This design was run with a modified .lib file in place of the original IHP SG13G2 PDK's. Gate delays, capacitances and power were changed (see the excerpt below), so these are not the results of the original IHP SG13G2. The PDK's .lef, .gds and wire RC files are unchanged.

## src/rtl/mod_n_counter_arbiter.sv

```systemverilog
// mod_n_counter_arbiter: one shared mod-N counter, lent round-robin to up to R requesters.
// The owner gets one full period from 0 to len-1. It then receives a one-cycle done pulse,
// and the block re-arbitrates.
//
// Ports:
//   clk    rising-edge clock
//   rst    asynchronous active-low reset
//   req    per-requester request level, held until done
//   len    per-requester modulus, requester i uses len[i*W +: W]
//   grant  one-hot owner of the counter, zero when not running
//   q      current count of the shared counter
//   busy   high while running or signalling completion
//   done   one-cycle completion pulse to the owner
module mod_n_counter_arbiter #(
  parameter int unsigned R = 4,
  parameter int unsigned W = 4
) (
  input  logic           clk,
  input  logic           rst,
  input  logic [R-1:0]   req,
  input  logic [R*W-1:0] len,
  output logic [R-1:0]   grant,
  output logic [W-1:0]   q,
  output logic           busy,
  output logic [R-1:0]   done
);

  localparam int unsigned IW = (R > 1) ? $clog2(R) : 1;

  typedef enum logic [1:0] {StIdle, StRun, StDone} state_e;

  state_e          state_q, state_d;
  logic [IW-1:0]   owner_q, owner_d;
  logic [IW-1:0]   rr_q, rr_d;
  logic [W-1:0]    n_q, n_d;
  logic [W-1:0]    cnt_q, cnt_d;
  logic [R-1:0]    grant_q, grant_d;
  logic [R-1:0]    done_q, done_d;

  logic            sel_valid;
  logic [IW-1:0]   sel_idx;
  logic [W-1:0]    sel_len;

  // Index arithmetic modulo R (R need not be a power of two).
  function automatic logic [IW-1:0] wrap_add(logic [IW-1:0] a, int unsigned b);
    int unsigned s;
    s = 32'(a) + b;
    if (s >= R) s = s - R;
    return IW'(s);
  endfunction

  // Round-robin pick: first set request scanning from rr_q upwards.
  always_comb begin
    sel_valid = 1'b0;
    sel_idx   = '0;
    for (int unsigned i = 0; i < R; i++) begin
      if (!sel_valid && req[wrap_add(rr_q, i)]) begin
        sel_valid = 1'b1;
        sel_idx   = wrap_add(rr_q, i);
      end
    end
    sel_len = len[32'(sel_idx)*W +: W];
  end

  always_comb begin
    state_d = state_q;
    owner_d = owner_q;
    rr_d    = rr_q;
    n_d     = n_q;
    cnt_d   = cnt_q;
    grant_d = grant_q;
    done_d  = '0;
    unique case (state_q)
      StIdle: begin
        grant_d = '0;
        cnt_d   = '0;
        if (sel_valid) begin
          state_d = StRun;
          owner_d = sel_idx;
          // A zero modulus behaves as a single-cycle period.
          n_d     = (sel_len == '0) ? W'(1) : sel_len;
          grant_d = R'(1) << sel_idx;
          rr_d    = wrap_add(sel_idx, 1);
        end
      end
      StRun: begin
        // Abort wins over completion on the same edge.
        if (!req[owner_q]) begin
          state_d = StIdle;
          cnt_d   = '0;
          grant_d = '0;
        end else if (cnt_q == n_q - W'(1)) begin
          state_d = StDone;
          cnt_d   = '0;
          grant_d = '0;
          done_d  = R'(1) << owner_q;
        end else begin
          cnt_d = cnt_q + W'(1);
        end
      end
      StDone: begin
        state_d = StIdle;
        grant_d = '0;
        cnt_d   = '0;
      end
      default: begin
        state_d = StIdle;
        grant_d = '0;
        cnt_d   = '0;
      end
    endcase
  end

  always_ff @(posedge clk or negedge rst) begin
    if (!rst) begin
      state_q <= StIdle;
      owner_q <= '0;
      rr_q    <= '0;
      n_q     <= W'(1);
      cnt_q   <= '0;
      grant_q <= '0;
      done_q  <= '0;
    end else begin
      state_q <= state_d;
      owner_q <= owner_d;
      rr_q    <= rr_d;
      n_q     <= n_d;
      cnt_q   <= cnt_d;
      grant_q <= grant_d;
      done_q  <= done_d;
    end
  end

  assign grant = grant_q;
  assign q     = cnt_q;
  assign busy  = (state_q != StIdle);
  assign done  = done_q;

endmodule

```

## config.mk

```make
export PLATFORM = ihp-sg13g2
export DESIGN_NAME = mod_n_counter_arbiter
export DESIGN_NICKNAME = d
export VERILOG_FILES = /design/src/rtl/mod_n_counter_arbiter.sv
export SDC_FILE = /design/constraint.sdc
export NUM_CORES = 1
export LEC_CHECK = 0
export ABC_AREA = 1
export BUFFER_PORTS_ARGS = -buffer_cell sg13g2_buf_2
export CAP_MARGIN = 30
export CORE_UTILIZATION = 49
export CTS_CLUSTER_SIZE = 4
export DETAILED_ROUTE_END_ITERATION = 12
export GPL_ROUTABILITY_DRIVEN = 0
export LIB_FILES = /design/modified/sg13g2_stdcell_typ_1p20V_25C.lib
export PLACE_DENSITY = 0.77
export SLEW_MARGIN = 40
export SYNTH_ARGS = -nofsm -noshare
export SYNTH_HDL_FRONTEND = slang
export SYNTH_SLANG_ARGS = --single-unit
```

## constraint.sdc

```tcl
create_clock -name clk -period 1 [get_ports clk]
set_clock_uncertainty 0.05 [all_clocks]
set_input_delay 0.25 -clock clk [delete_from_list [all_inputs] [get_ports clk]]
set_output_delay 0.25 -clock clk [all_outputs]
set_load 0.01 [all_outputs]
```

## ihp-sg13g2_excerpts/config.mk

```make
# Excerpt of ihp-sg13g2/config.mk
# The design's config.mk overrides what is set with ?=.
export DONT_USE_CELLS += \
sg13g2_lgcp_1 \
sg13g2_sighold \
sg13g2_slgcp_1 \
sg13g2_dfrbp_2
export CORE_MARGIN ?= 17.5
export PLACE_DENSITY ?= 0.65
export MIN_ROUTING_LAYER    ?= Metal2
export MAX_ROUTING_LAYER    ?= Metal5
```

## ihp-sg13g2_excerpts/tech.lef

```lef
# Excerpt of ihp-sg13g2/lef/sg13g2_tech.lef
LAYER Metal1
  TYPE ROUTING ;
  DIRECTION HORIZONTAL ;
  PITCH 0.42 ;
  WIDTH 0.16 ;
END Metal1
LAYER Metal2
  TYPE ROUTING ;
  DIRECTION VERTICAL ;
  PITCH 0.48 ;
  WIDTH 0.20 ;
END Metal2
LAYER Metal3
  TYPE ROUTING ;
  DIRECTION HORIZONTAL ;
  PITCH 0.42 ;
  WIDTH 0.20 ;
END Metal3
LAYER Metal4
  TYPE ROUTING ;
  DIRECTION VERTICAL ;
  PITCH 0.48 ;
  WIDTH 0.20 ;
END Metal4
LAYER Metal5
  TYPE ROUTING ;
  DIRECTION HORIZONTAL ;
  PITCH 0.42 ;
  WIDTH 0.20 ;
END Metal5
# Excerpt of ihp-sg13g2/lef/sg13g2_stdcell.lef
SITE CoreSite
  CLASS CORE ;
  SIZE 0.48 BY 3.78 ;
END CoreSite
```

## ihp-sg13g2_excerpts/setRC.tcl

```tcl
# Excerpt of ihp-sg13g2/setRC.tcl
# Resistance in kohm and capacitance in pF, per um of wire. Final timing uses extracted values instead.
set_layer_rc -layer Metal2 -resistance 2.53519E-03 -capacitance 1.69121E-04
set_layer_rc -layer Metal3 -resistance 1.54329E-03 -capacitance 1.82832E-04
set_layer_rc -layer Metal4 -resistance 6.31424E-04 -capacitance 1.66454E-04
set_layer_rc -layer Metal5 -resistance 6.84051E-04 -capacitance 8.57431E-05
set_wire_rc -signal -resistance 2.07259E-03 -capacitance 1.73072E-04
set_wire_rc -clock -resistance 2.48603E-03 -capacitance 1.44812E-04
```

## ihp-sg13g2_excerpts/modified/cells.lib

```liberty
/* Modified .lib (not the original IHP SG13G2 values) */
/* Excerpt of the modified library that the flow read. Cells: for some kinds of gate, the type with
   the most instances after synthesis (run 1). Some cells of the worst setup path after synthesis
   (run 1) are included. Some of that path's arcs have their delay table, with only the index points
   near the path's slews and loads. Further tables are examples, with their first few index points
   only. Everything else is left out. */
/* /design/modified/sg13g2_stdcell_typ_1p20V_25C.lib (modified) */
library (sg13g2_stdcell_typ_1p20V_25C) {
  delay_model : table_lookup;
  capacitive_load_unit (1,pf);
  leakage_power_unit : "1pW";
  time_unit : "1ns";
  voltage_unit : "1V";
  input_threshold_pct_fall : 50;
  input_threshold_pct_rise : 50;
  nom_voltage : 1.2;
  output_threshold_pct_fall : 50;
  output_threshold_pct_rise : 50;
  slew_lower_threshold_pct_fall : 20;
  slew_lower_threshold_pct_rise : 20;
  slew_upper_threshold_pct_fall : 80;
  slew_upper_threshold_pct_rise : 80;
  power_lut_template (POWER_7x7ds1) {
    variable_1 : input_transition_time;
    variable_2 : total_output_net_capacitance;
  }
  lu_table_template (TIMING_DELAY_7x7ds1) {
    variable_1 : input_net_transition;
    variable_2 : total_output_net_capacitance;
  }
  power_lut_template (passive_POWER_7x1ds1) {
    variable_1 : input_transition_time;
  }
  cell (sg13g2_a21oi_1) {
    area : 9.072;
    cell_leakage_power : 218.651;
    pin (Y) {
      direction : "output";
      function : "!((A1*A2)+B1)";
      max_capacitance : 0.3;
      timing () {
        related_pin : "A1";
        timing_sense : negative_unate;
        timing_type : combinational;
        cell_rise (TIMING_DELAY_7x7ds1) {
          index_1 ("0.0186, 0.0966");
          index_2 ("0.001, 0.0234");
          values ( \
            "0.0309607, 0.117944", \
            "0.0479475, 0.139367" \
          );
        }
      }
    }
    pin (A1) {
      direction : "input";
      capacitance : 0.00394824;
    }
    pin (A2) {
      direction : "input";
      capacitance : 0.00399483;
    }
    pin (B1) {
      direction : "input";
      capacitance : 0.00377056;
    }
  }
  cell (sg13g2_and2_1) {
    area : 9.072;
    cell_leakage_power : 192.654;
    pin (X) {
      direction : "output";
      function : "(A*B)";
      max_capacitance : 0.3;
      timing () {
        related_pin : "A";
        timing_sense : positive_unate;
        timing_type : combinational;
        cell_rise (TIMING_DELAY_7x7ds1) {
          index_1 ("0.0186, 0.0966");
          index_2 ("0.001, 0.0234");
          values ( \
            "0.0417674, 0.0851017", \
            "0.0620469, 0.105994" \
          );
        }
      }
    }
    pin (A) {
      direction : "input";
      capacitance : 0.00251713;
    }
    pin (B) {
      direction : "input";
      capacitance : 0.00251076;
    }
  }
  cell (sg13g2_buf_16) {
    area : 45.36;
    cell_leakage_power : 1607.05;
    pin (X) {
      direction : "output";
      function : "A";
      max_capacitance : 4.8;
    }
    pin (A) {
      direction : "input";
      capacitance : 0.0170499;
    }
  }
  cell (sg13g2_buf_4) {
    area : 14.5152;
    pin (X) {
      direction : "output";
      function : "A";
      max_capacitance : 1.2;
      timing () {
        related_pin : "A";
        timing_sense : positive_unate;
        timing_type : combinational;
        cell_fall (TIMING_DELAY_7x7ds1) {
          index_1 ("0.0186, 0.0966");
          index_2 ("0.001, 0.0936, 0.156");
          values ( \
            "0.0549512, 0.111448, 0.142612", \
            "0.0878637, 0.145248, 0.17655" \
          );
        }
      }
    }
    pin (A) {
      direction : "input";
      capacitance : 0.00370215;
    }
  }
  cell (sg13g2_dfrbpq_1) {
    area : 48.9888;
    cell_leakage_power : 872.982;
    pin (Q) {
      direction : "output";
      function : "IQ";
      max_capacitance : 0.3;
      timing () {
        related_pin : "CLK";
        timing_sense : non_unate;
        timing_type : rising_edge;
        cell_fall (TIMING_DELAY_7x7ds1) {
          index_1 ("0.0186, 0.0966");
          index_2 ("0.001, 0.0234, 0.039");
          values ( \
            "0.161999, 0.219574, 0.255918", \
            "0.201489, 0.259196, 0.295683" \
          );
        }
      }
    }
    pin (CLK) {
      direction : "input";
      capacitance : 0.00312974;
      internal_power () {
        rise_power (passive_POWER_7x1ds1) {
          index_1 ("0.0186, 0.0966, 0.174");
          values ( \
            "0.00839557, 0.00810198, 0.00812204" \
          );
        }
      }
    }
    pin (D) {
      direction : "input";
      capacitance : 0.00160417;
    }
    pin (RESET_B) {
      direction : "input";
      capacitance : 0.00574793;
    }
    ff (IQ,IQN) {
      clear : "RESET_B'";
      clocked_on : "CLK";
      next_state : "D";
    }
  }
  cell (sg13g2_inv_1) {
    area : 5.4432;
    cell_leakage_power : 78.754;
    pin (Y) {
      direction : "output";
      function : "!(A)";
      max_capacitance : 0.3;
      timing () {
        related_pin : "A";
        timing_sense : negative_unate;
        timing_type : combinational;
        cell_rise (TIMING_DELAY_7x7ds1) {
          index_1 ("0.0186, 0.0966, 0.174");
          index_2 ("0.001, 0.0234");
          values ( \
            "0.0187139, 0.0772562", \
            "0.0362484, 0.115915", \
            "0.045008, 0.146537" \
          );
        }
      }
    }
    pin (A) {
      direction : "input";
      capacitance : 0.00335492;
    }
  }
  cell (sg13g2_nand2_1) {
    area : 7.2576;
    cell_leakage_power : 82.8705;
    pin (Y) {
      direction : "output";
      function : "!(A*B)";
      max_capacitance : 0.3;
      timing () {
        related_pin : "B";
        timing_sense : negative_unate;
        timing_type : combinational;
        cell_fall (TIMING_DELAY_7x7ds1) {
          index_1 ("0.0186, 0.0966");
          index_2 ("0.001, 0.0234");
          values ( \
            "0.0192835, 0.0704963", \
            "0.0328319, 0.090783" \
          );
        }
      }
      internal_power () {
        related_pin : "B";
        rise_power (POWER_7x7ds1) {
          index_1 ("0.0186, 0.0966");
          index_2 ("0.001, 0.0234");
          values ( \
            "0.00209078, 0.00224892", \
            "0.00192727, 0.00210301" \
          );
        }
      }
    }
    pin (A) {
      direction : "input";
      capacitance : 0.00427118;
    }
    pin (B) {
      direction : "input";
      capacitance : 0.00440762;
    }
  }
  cell (sg13g2_nor2_1) {
    area : 7.2576;
    cell_leakage_power : 91.2159;
    pin (Y) {
      direction : "output";
      function : "!(A+B)";
      max_capacitance : 0.3;
    }
    pin (A) {
      direction : "input";
      capacitance : 0.00294946;
    }
    pin (B) {
      direction : "input";
      capacitance : 0.00283149;
    }
  }
  cell (sg13g2_nor2_2) {
    area : 10.8864;
    pin (Y) {
      direction : "output";
      function : "!(A+B)";
      max_capacitance : 0.3;
      timing () {
        related_pin : "A";
        timing_sense : negative_unate;
        timing_type : combinational;
        cell_rise (TIMING_DELAY_7x7ds1) {
          index_1 ("0.0186, 0.0966, 0.174");
          index_2 ("0.001, 0.0234");
          values ( \
            "0.0315157, 0.0849624", \
            "0.0501825, 0.109518", \
            "0.0596723, 0.128584" \
          );
        }
      }
    }
    pin (A) {
      direction : "input";
      capacitance : 0.00562922;
    }
    pin (B) {
      direction : "input";
      capacitance : 0.00543619;
    }
  }
  cell (sg13g2_o21ai_1) {
    area : 9.072;
    cell_leakage_power : 258.346;
    pin (Y) {
      direction : "output";
      function : "!((A1+A2)*B1)";
      max_capacitance : 0.3;
      timing () {
        related_pin : "A1";
        timing_sense : negative_unate;
        timing_type : combinational;
        cell_rise (TIMING_DELAY_7x7ds1) {
          index_1 ("0.0186, 0.0966");
          index_2 ("0.001, 0.0234");
          values ( \
            "0.0367628, 0.122995", \
            "0.0524416, 0.140818" \
          );
        }
      }
      internal_power () {
        related_pin : "B1";
        rise_power (POWER_7x7ds1) {
          index_1 ("0.0186, 0.0966");
          index_2 ("0.001, 0.0234, 0.039");
          values ( \
            "0.00182971, 0.00238457, 0.00237633", \
            "0.00166401, 0.00212956, 0.00217166" \
          );
        }
      }
    }
    pin (A1) {
      direction : "input";
      capacitance : 0.00360756;
    }
    pin (A2) {
      direction : "input";
      capacitance : 0.00357444;
    }
    pin (B1) {
      direction : "input";
      capacitance : 0.0034343;
    }
  }
  cell (sg13g2_xnor2_1) {
    area : 14.5152;
    cell_leakage_power : 297.994;
    pin (Y) {
      direction : "output";
      function : "!(A^B)";
      max_capacitance : 0.3;
      timing () {
        related_pin : "A";
        timing_sense : non_unate;
        timing_type : combinational;
        cell_rise (TIMING_DELAY_7x7ds1) {
          index_1 ("0.0186, 0.0966, 0.174");
          index_2 ("0.001, 0.0234");
          values ( \
            "0.0304618, 0.104392", \
            "0.0458852, 0.122406", \
            "0.0554664, 0.137966" \
          );
        }
      }
    }
    pin (A) {
      direction : "input";
      capacitance : 0.00843268;
    }
    pin (B) {
      direction : "input";
      capacitance : 0.00763247;
    }
  }
}
```

The following results are with the modified .lib, not the original.
The excerpt's cells in the synthesized netlist (run 1)
{"cell_type": "nand2_1", "count": 45, "area_um2": 326.6}
{"cell_type": "dfrbpq_1", "count": 22, "area_um2": 1077.8}
{"cell_type": "inv_1", "count": 16, "area_um2": 87.1}
{"cell_type": "o21ai_1", "count": 15, "area_um2": 136.1}
{"cell_type": "nor2_1", "count": 10, "area_um2": 72.6}
{"cell_type": "nor2_2", "count": 8, "area_um2": 87.1}
{"cell_type": "xnor2_1", "count": 6, "area_um2": 87.1}
{"cell_type": "a21oi_1", "count": 3, "area_um2": 27.2}
{"cell_type": "buf_16", "count": 2, "area_um2": 90.7}
{"cell_type": "buf_4", "count": 1, "area_um2": 14.5}
{"cell_type": "and2_1", "count": 1, "area_um2": 9.1}
{"cell_type": "other types (15)", "count": 49, "area_um2": 488.1}
{"cell_type": "total", "count": 178, "area_um2": 2503.9}

Worst setup path after synthesis (run 1), arc by arc
No wires, ideal clock.
{"block": "synth_path_start", "path_kind": "register to register", "launch_clock_arrival_ns": 0.0000}
{"cell_type": "dfrbpq_1", "pins": "CLK->Q", "edge_in_out": "rise->fall", "in_slew_ns": 0.0000, "fanout": 1, "load_cap_pF": 0.0168, "arc_delay_ns": 0.1931}
{"cell_type": "buf_16", "pins": "A->X", "edge_in_out": "fall->fall", "in_slew_ns": 0.0627, "fanout": 6, "load_cap_pF": 0.0458, "arc_delay_ns": 0.0810}
{"cell_type": "buf_16", "pins": "A->X", "edge_in_out": "fall->fall", "in_slew_ns": 0.0228, "fanout": 10, "load_cap_pF": 0.0479, "arc_delay_ns": 0.0647}
{"cell_type": "o21ai_1", "pins": "A1->Y", "edge_in_out": "fall->rise", "in_slew_ns": 0.0220, "fanout": 2, "load_cap_pF": 0.0130, "arc_delay_ns": 0.0837}
{"cell_type": "nand2_2", "pins": "A->Y", "edge_in_out": "rise->fall", "in_slew_ns": 0.0894, "fanout": 2, "load_cap_pF": 0.0124, "arc_delay_ns": 0.0420}
{"cell_type": "nand2_2", "pins": "A->Y", "edge_in_out": "fall->rise", "in_slew_ns": 0.0330, "fanout": 3, "load_cap_pF": 0.0133, "arc_delay_ns": 0.0236}
{"cell_type": "nor2_2", "pins": "B->Y", "edge_in_out": "rise->fall", "in_slew_ns": 0.0235, "fanout": 2, "load_cap_pF": 0.0134, "arc_delay_ns": 0.0297}
{"cell_type": "nand2_2", "pins": "A->Y", "edge_in_out": "fall->rise", "in_slew_ns": 0.0333, "fanout": 2, "load_cap_pF": 0.0070, "arc_delay_ns": 0.0182}
{"cell_type": "nand3_1", "pins": "A->Y", "edge_in_out": "rise->fall", "in_slew_ns": 0.0177, "fanout": 2, "load_cap_pF": 0.0092, "arc_delay_ns": 0.0515}
{"cell_type": "buf_4", "pins": "A->X", "edge_in_out": "fall->fall", "in_slew_ns": 0.0551, "fanout": 10, "load_cap_pF": 0.0423, "arc_delay_ns": 0.0957}
{"cell_type": "nand3_1", "pins": "C->Y", "edge_in_out": "fall->rise", "in_slew_ns": 0.0416, "fanout": 1, "load_cap_pF": 0.0046, "arc_delay_ns": 0.0282}
{"cell_type": "nand2_1", "pins": "B->Y", "edge_in_out": "rise->fall", "in_slew_ns": 0.0240, "fanout": 1, "load_cap_pF": 0.0057, "arc_delay_ns": 0.0310}
{"cell_type": "nor2_2", "pins": "A->Y", "edge_in_out": "fall->rise", "in_slew_ns": 0.0248, "fanout": 2, "load_cap_pF": 0.0084, "arc_delay_ns": 0.0507}
{"cell_type": "nand3_1", "pins": "C->Y", "edge_in_out": "rise->fall", "in_slew_ns": 0.0424, "fanout": 1, "load_cap_pF": 0.0042, "arc_delay_ns": 0.0466}
{"cell_type": "nand2_1", "pins": "A->Y", "edge_in_out": "fall->rise", "in_slew_ns": 0.0347, "fanout": 1, "load_cap_pF": 0.0043, "arc_delay_ns": 0.0205}
{"cell_type": "nand2_1", "pins": "A->Y", "edge_in_out": "rise->fall", "in_slew_ns": 0.0174, "fanout": 1, "load_cap_pF": 0.0016, "arc_delay_ns": 0.0178}
{"block": "synth_capture", "arrival_time_ns": 0.8780, "t_required_ns": 0.8293, "path_slack_ns": -0.0487}

The following results are with the modified .lib, not the original.
==> results_dict.tcl, run 1 <==
set metrics [dict create \
    vias 1362 \
    first_pass_iters 4 \
    critPathLaunchType "register" \
    wire_per_inst_um 18.5 \
    grt_usage_pct 6.23 \
    fin_crit_ps 1130 \
    synthDistinctLibCells 26 \
    drt-initial-drc-count 63 \
    pre_cts_slack_ps -140 \
    worst_slack_ps -125 \
    cts_max_path_buffers 2 \
    synth_top_area_cell "dfrbpq_1" \
    drive_above_1_share_pct 33.8 \
    drv_slew 0 \
    synthXorXnorAreaFrac_pct 4.06 \
    synthSimpleGateAreaFrac_pct 35.4 \
    utilization_pct 69.3 \
    crit_type "register to register" \
    setup_viol_count_final 18 \
    tritoncts "built" \
    hp-class "register to register" \
    cap_violations 0 \
    drt-total-wl_um 4920 \
    cts_buffers 5 \
    synth_compound_area_share_pct 8.70 \
    syn-cell-area_um2 2500 \
    die_w_um 106 \
    slew_headroom_pct 93.7 \
    violations "setup timing" \
    antenna_cells 0 \
    yosys.area.top_type_share_pct 43.0 \
    rsz0062_at_grt "yes" \
    critical_path_arrival_ps 1130 \
    layout.nets 287 \
    io_buffers 34 \
    grt_pass1_vias 1432 \
    drtAntennaViolNets 0 \
    hold_violations 0 \
    avgViaCountPerCell 5.12 \
    ys_warn_count 1 \
    overflow 0 \
    avgSynthCellArea_um2 14.1 \
    cts_hold_buffers 0 \
    final_common_cell "buf_2" \
    layout.filler_cells 263 \
    yosys_register_bits 22 \
    place_hpwl_um 3850 \
    synthMuxAreaShare_pct 0 \
    core_area_um2 4830 \
    syn-num-nets 200 \
    layout_common_cells "buf_2 (43), nand2_1 (37), buf_1 (35)" \
    nWellTaps 0 \
    timing.final.crit_share_pct 113 \
    drc 0 \
    status "finished, violations left" \
    grt_pass1_wl_um 7870 \
    worst_ep_required_time_ps 1010 \
    antenna_found_initial 0 \
    seq_area_frac_synth_pct 43.0 \
    synth_comb_area_leader "simple AND/OR/NAND/NOR gates" \
    fmax_mhz 889 \
    synth_cells 178 \
    fanout_violations 0 \
    rows 18 \
    cts_root_buf "buf_4" \
    pin_count 35 \
    die-height_um 106 \
    initial_core_util_pct 51.8 \
    synth_area_leaders "dfrbpq_1 (43%), nand2_1 (13%), nand3_1 (7.6%)" \
    grt_max_degree 9 \
    dieArea_um2 11300 \
    clock_latency_ps 170 \
    end_kind "register" \
    path_clk_slew_ps 40 \
    cts_sinks 22 \
    crit_fanout 7 \
    tightest_slew_ps 157 \
    htreeDepth 2 \
    area_growth_pct 33.8 \
]
==> logic make-up (layout without fill, tap and decap cells) <==
| logic type | after synthesis | in the layout |
|---|---|---|
| xor gates and xnor gates | 7 | 7 |
| buffers and inverters | 22 | 110 |
| and+or+nand+nor | 105 | 105 |
| DFF | 22 | 22 |
| AOI/OAI and AO/OA | 22 | 22 |
==> sequential cells by signal, summed over array words and instances, names as in the netlist <==
name / cells
done: 4
grant: 4
n_q: 4
owner_q: 2
q: 4
rr_q: 2
state_q: 2
==> stage by stage <==
step / hold slack (ps) / instance area [um2] / std cells / setup TNS [ps]
5_1_grt: 221 / 3350 / 266 / -2330
6_report: 217 / 3350 / 266 / -1090
3_5_place_dp: 206 / 3040 / 248 / -1180
2_1_floorplan: 197 / 2520 / 178 / -55.7
3_3_place_gp: 206 / 3040 / 248 / -890
4_1_cts: 218 / 3190 / 262 / -1240
==> metal layers <==
metal / wire length (um) / share of wire, % / global-route usage (%) / vias to the layer above
Metal5: 0 / 0 / 0 / -
Metal4: 126 / 2.6 / 0.130 / 0
Metal3: 2160 / 44 / 10.3 / 27
Metal2: 2630 / 53 / 15.1 / 568
Metal1: - / - / - / 767
==> synthesized netlist by cell type, drive strengths merged <==
| cell type | n |
|---|---|
| o21ai | 15 |
| a221oi | 1 |
| nand4 | 2 |
| a21o | 2 |
| nor2b | 5 |
| inv | 17 |
| dfrbpq | 22 |
| nand2b | 4 |
| nor2 | 18 |
| a21oi | 4 |
| nand3 | 21 |
| and2 | 1 |
| nand2 | 49 |
| buf | 5 |
| nor3 | 5 |
| xor2 | 1 |
| xnor2 | 6 |
==> layout make-up <==
cell class	instances	area, um2	share of cell area [%]
Multi-Input combinational cell	134	1260	37.7
Sequential cell	22	1080	32.3
Timing Repair Buffer	85	807	24.1
Inverter	17	107	3.20
Clock buffer	6	79.8	2.38
Clock inverter	2	10.9	0.325
==> worst paths after layout <==
path	slack, ps	cells past startpoint	from	end
max in group asynchronous	450	2	rst	rr_q[1]
setup reg to reg	-130	15	rr_q[0]	n_q[0]
min in group asynchronous	230	1	rst	q[2]
hold reg to reg	220	2	n_q[2]	n_q[2]
setup / recovery	-130	15	rr_q[0]	n_q[0]
hold / removal	220	2	n_q[2]	n_q[2]
==> worst max-delay path, cell delays in order, from the launching register on <==
cell and delay [ps]:
dfrbpq_2 260, buf_8 100, o21ai_1 50, nor2_2 80, nand2_1 50, nand2b_1 30
nand2_2 40, nand2_2 20, nand2b_2 60, buf_8 80, nand2_2 20, o21ai_1 40
nor2_2 60, nand3_1 50, nand2_1 20, nand2_1 20
==> repair_timing <==
action / in CTS / in global routing
gates cloned: 0 / 0
resized for setup: 7 / 25
setup buffers: 6 / 5
endpoints found under the setup margin: 18 / 21
pin swaps: 6 / 12
Power of run 1 is not shown: default switching activity piles up to over one toggle a cycle in this logic, so the estimate is an artifact.
==> run 2: changes to the inputs <==
Settings changed: CORE_MARGIN set to 35.
The following results are with the modified .lib, not the original.
==> run 2 against run 1 <==
The flow still finishes with violations (setup timing). Core utilization is 3.0 points lower. Wire length is 6.7% higher. Sequential share of layout area is 1.4 points higher. Hold slack better by 0.85 ps. Non-clock buffer count is 6 lower. Global-route usage is 2.7 points lower. Maximum frequency is 1.2% higher.
==> results_dict.tcl, run 2 (same netlist as run 1, synthesis figures left out) <==
set metrics [dict create \
    p_sw_mw 2.07 \
    rsz0062_at_grt "yes" \
    fmax_mhz 899 \
    wl_metal3_um 2410 \
    hold_violations 0 \
    metal2_length_um 2770 \
    dp.cells 246 \
    grt_max_degree 9 \
    power_density_nw_per_um2 1410 \
    ir_drop_mv 21.3 \
    tightest_slew_ps 196 \
    crit_slowest_cell "dfrbpq_2" \
    place_hpwl_um 4360 \
    critPathLaunchType "register" \
    p_comb_share_pct 61.3 \
    p_leak_nw 136 \
    drt-total-wl_um 5240 \
    violations "setup timing" \
    path_clk_slew_ps 40 \
    grt_pass1_wl_um 8180 \
    die_w_um 141 \
    layoutNonFillerInstCount 260 \
    layout_common_cells "nand2_1 (43), buf_2 (41), buf_1 (34)" \
    status "finished, violations left" \
    drt-initial-drc-count 55 \
    grt_pass1_vias 1365 \
    first_pass_iters 4 \
    cap_violations 0 \
    final_common_cell "nand2_1" \
    tritoncts "built" \
    cpPeakStageDelay_ps 260 \
    critical_path_arrival_ps 1110 \
    layout.nets 281 \
    io_buffers 34 \
    dieArea_um2 20000 \
    pin_count 35 \
    sequentialPowerShare_pct 31.0 \
    die-height_um 141 \
    antenna_found_initial 0 \
    area_growth_pct 28.0 \
    path_cells "buf_8 -> nand2_1 -> o21ai_1 -> nor2_2 -> nor2_2 -> nor2_2 -> buf_2 -> a21oi_2 -> buf_1 -> nor2_2 -> a21o_1" \
    clock_latency_ps 170 \
    fin_crit_ps 1110 \
    swShare_pct 45.9 \
    core_area_um2 4830 \
    utilization_pct 66.3 \
    grt_usage_pct 3.55 \
    metal4_length_um 67 \
    initial_core_util_pct 51.8 \
    htreeDepth 2 \
    worst_slack_ps -112 \
    worst_ep_required_time_ps 1000 \
    slew_headroom_pct 92.2 \
    drv_slew 0 \
    wire_per_inst_um 20.2 \
    setup_viol_count_final 11 \
    cts_root_buf "buf_4" \
    drc 0 \
    drtAntennaViolNets 0 \
    nWellTaps 0 \
    cts_sinks 22 \
    p_clk_share_pct 7.8 \
    antenna_cells 0 \
    overflow 0 \
    vias 1347 \
    cts_buffers 5 \
    worst_path_most_repeated_cell "nor2_2" \
    drive_above_1_share_pct 29.2 \
    timing.final.crit_share_pct 111 \
    cts_max_path_buffers 2 \
    cts_hold_buffers 0 \
    end_kind "register" \
    intPower_mw 2.44 \
    crit_fanout 7 \
    avgViaCountPerCell 5.18 \
    fanout_violations 0 \
    rows 18 \
    crit_type "register to register" \
    hp-class "register to register" \
]
[run 2: cell types whose count changed in the layout (fill, tap and decap cells not counted), moves of 2 or more]
cell and change:
buf_2 -2, nand2_1 +6, nand2_2 -6, buf_8 -4
[run 2: path summary, 6_finish.rpt]
check,from,end,slack [ps],cells past startpoint
worst max register to register,rr_q[0],rr_q[0],-110,11
worst min-delay path,n_q[2],n_q[2],220,2
worst min register to register,n_q[2],n_q[2],220,2
min in group asynchronous,rst,grant[3],420,2
max in group asynchronous,rst,done[3],450,2
worst max-delay path,rr_q[0],rr_q[0],-110,11
[run 2: final cells by class]
class                   instances  area, um2
repair buffers                 79        702
clock buffers                   6       79.8
multi-input cells             134       1230
clock inverters                 2       10.9
fillers                       267       1630
flip-flops and latches         22       1080
inverters                      17        102
[run 2: timing repair]
item,CTS,global route
endpoints found under the setup margin,18,22
pin swaps,5,7
setup buffers,3,4
resized for setup,5,7
[run 2: worst max-delay path, delay by kind of cell, from the launching register on]
family          cells  cell delay (ps)
simple gates        5              220
compound gates      3              210
buf+inv             3              250
flops               1              260
[run 2: layer usage]
layer / up-vias / share of wire (%) / global-route usage, %
Metal4: 0 / 1.3 / 0
Metal2: 577 / 53 / 8.36
Metal3: 16 / 46 / 6.07
Metal5: - / 0 / 0
Metal1: 754 / - / -
[run 2: power by group through the flow]
stage               logic, mW  registers, mW  clock network (mW)
finish                   2.76           1.40               0.350
CTS                      2.72           1.39               0.360
detailed placement       2.65           1.41                   0
global placement         2.60           1.40                   0
global route             3.09           1.42               0.390
floorplan                1.98           1.38                   0
[run 2: through the flow]
step / hold slack, ps / setup TNS, ps / instance area (um2) / setup WS, ps / power (mW)
after floorplan: 197 / -55.7 / 2520 / -39.0 / 3.35
after global placement: 204 / -824 / 3040 / -112 / 4.01
after detailed placement: 207 / -1020 / 3040 / -121 / 4.05
after CTS: 219 / -955 / 3160 / -111 / 4.47
after global routing: 233 / -2110 / 3210 / -207 / 4.90
final: 217 / -955 / 3210 / -112 / 4.51
Power figures use the tool's default switching activity.
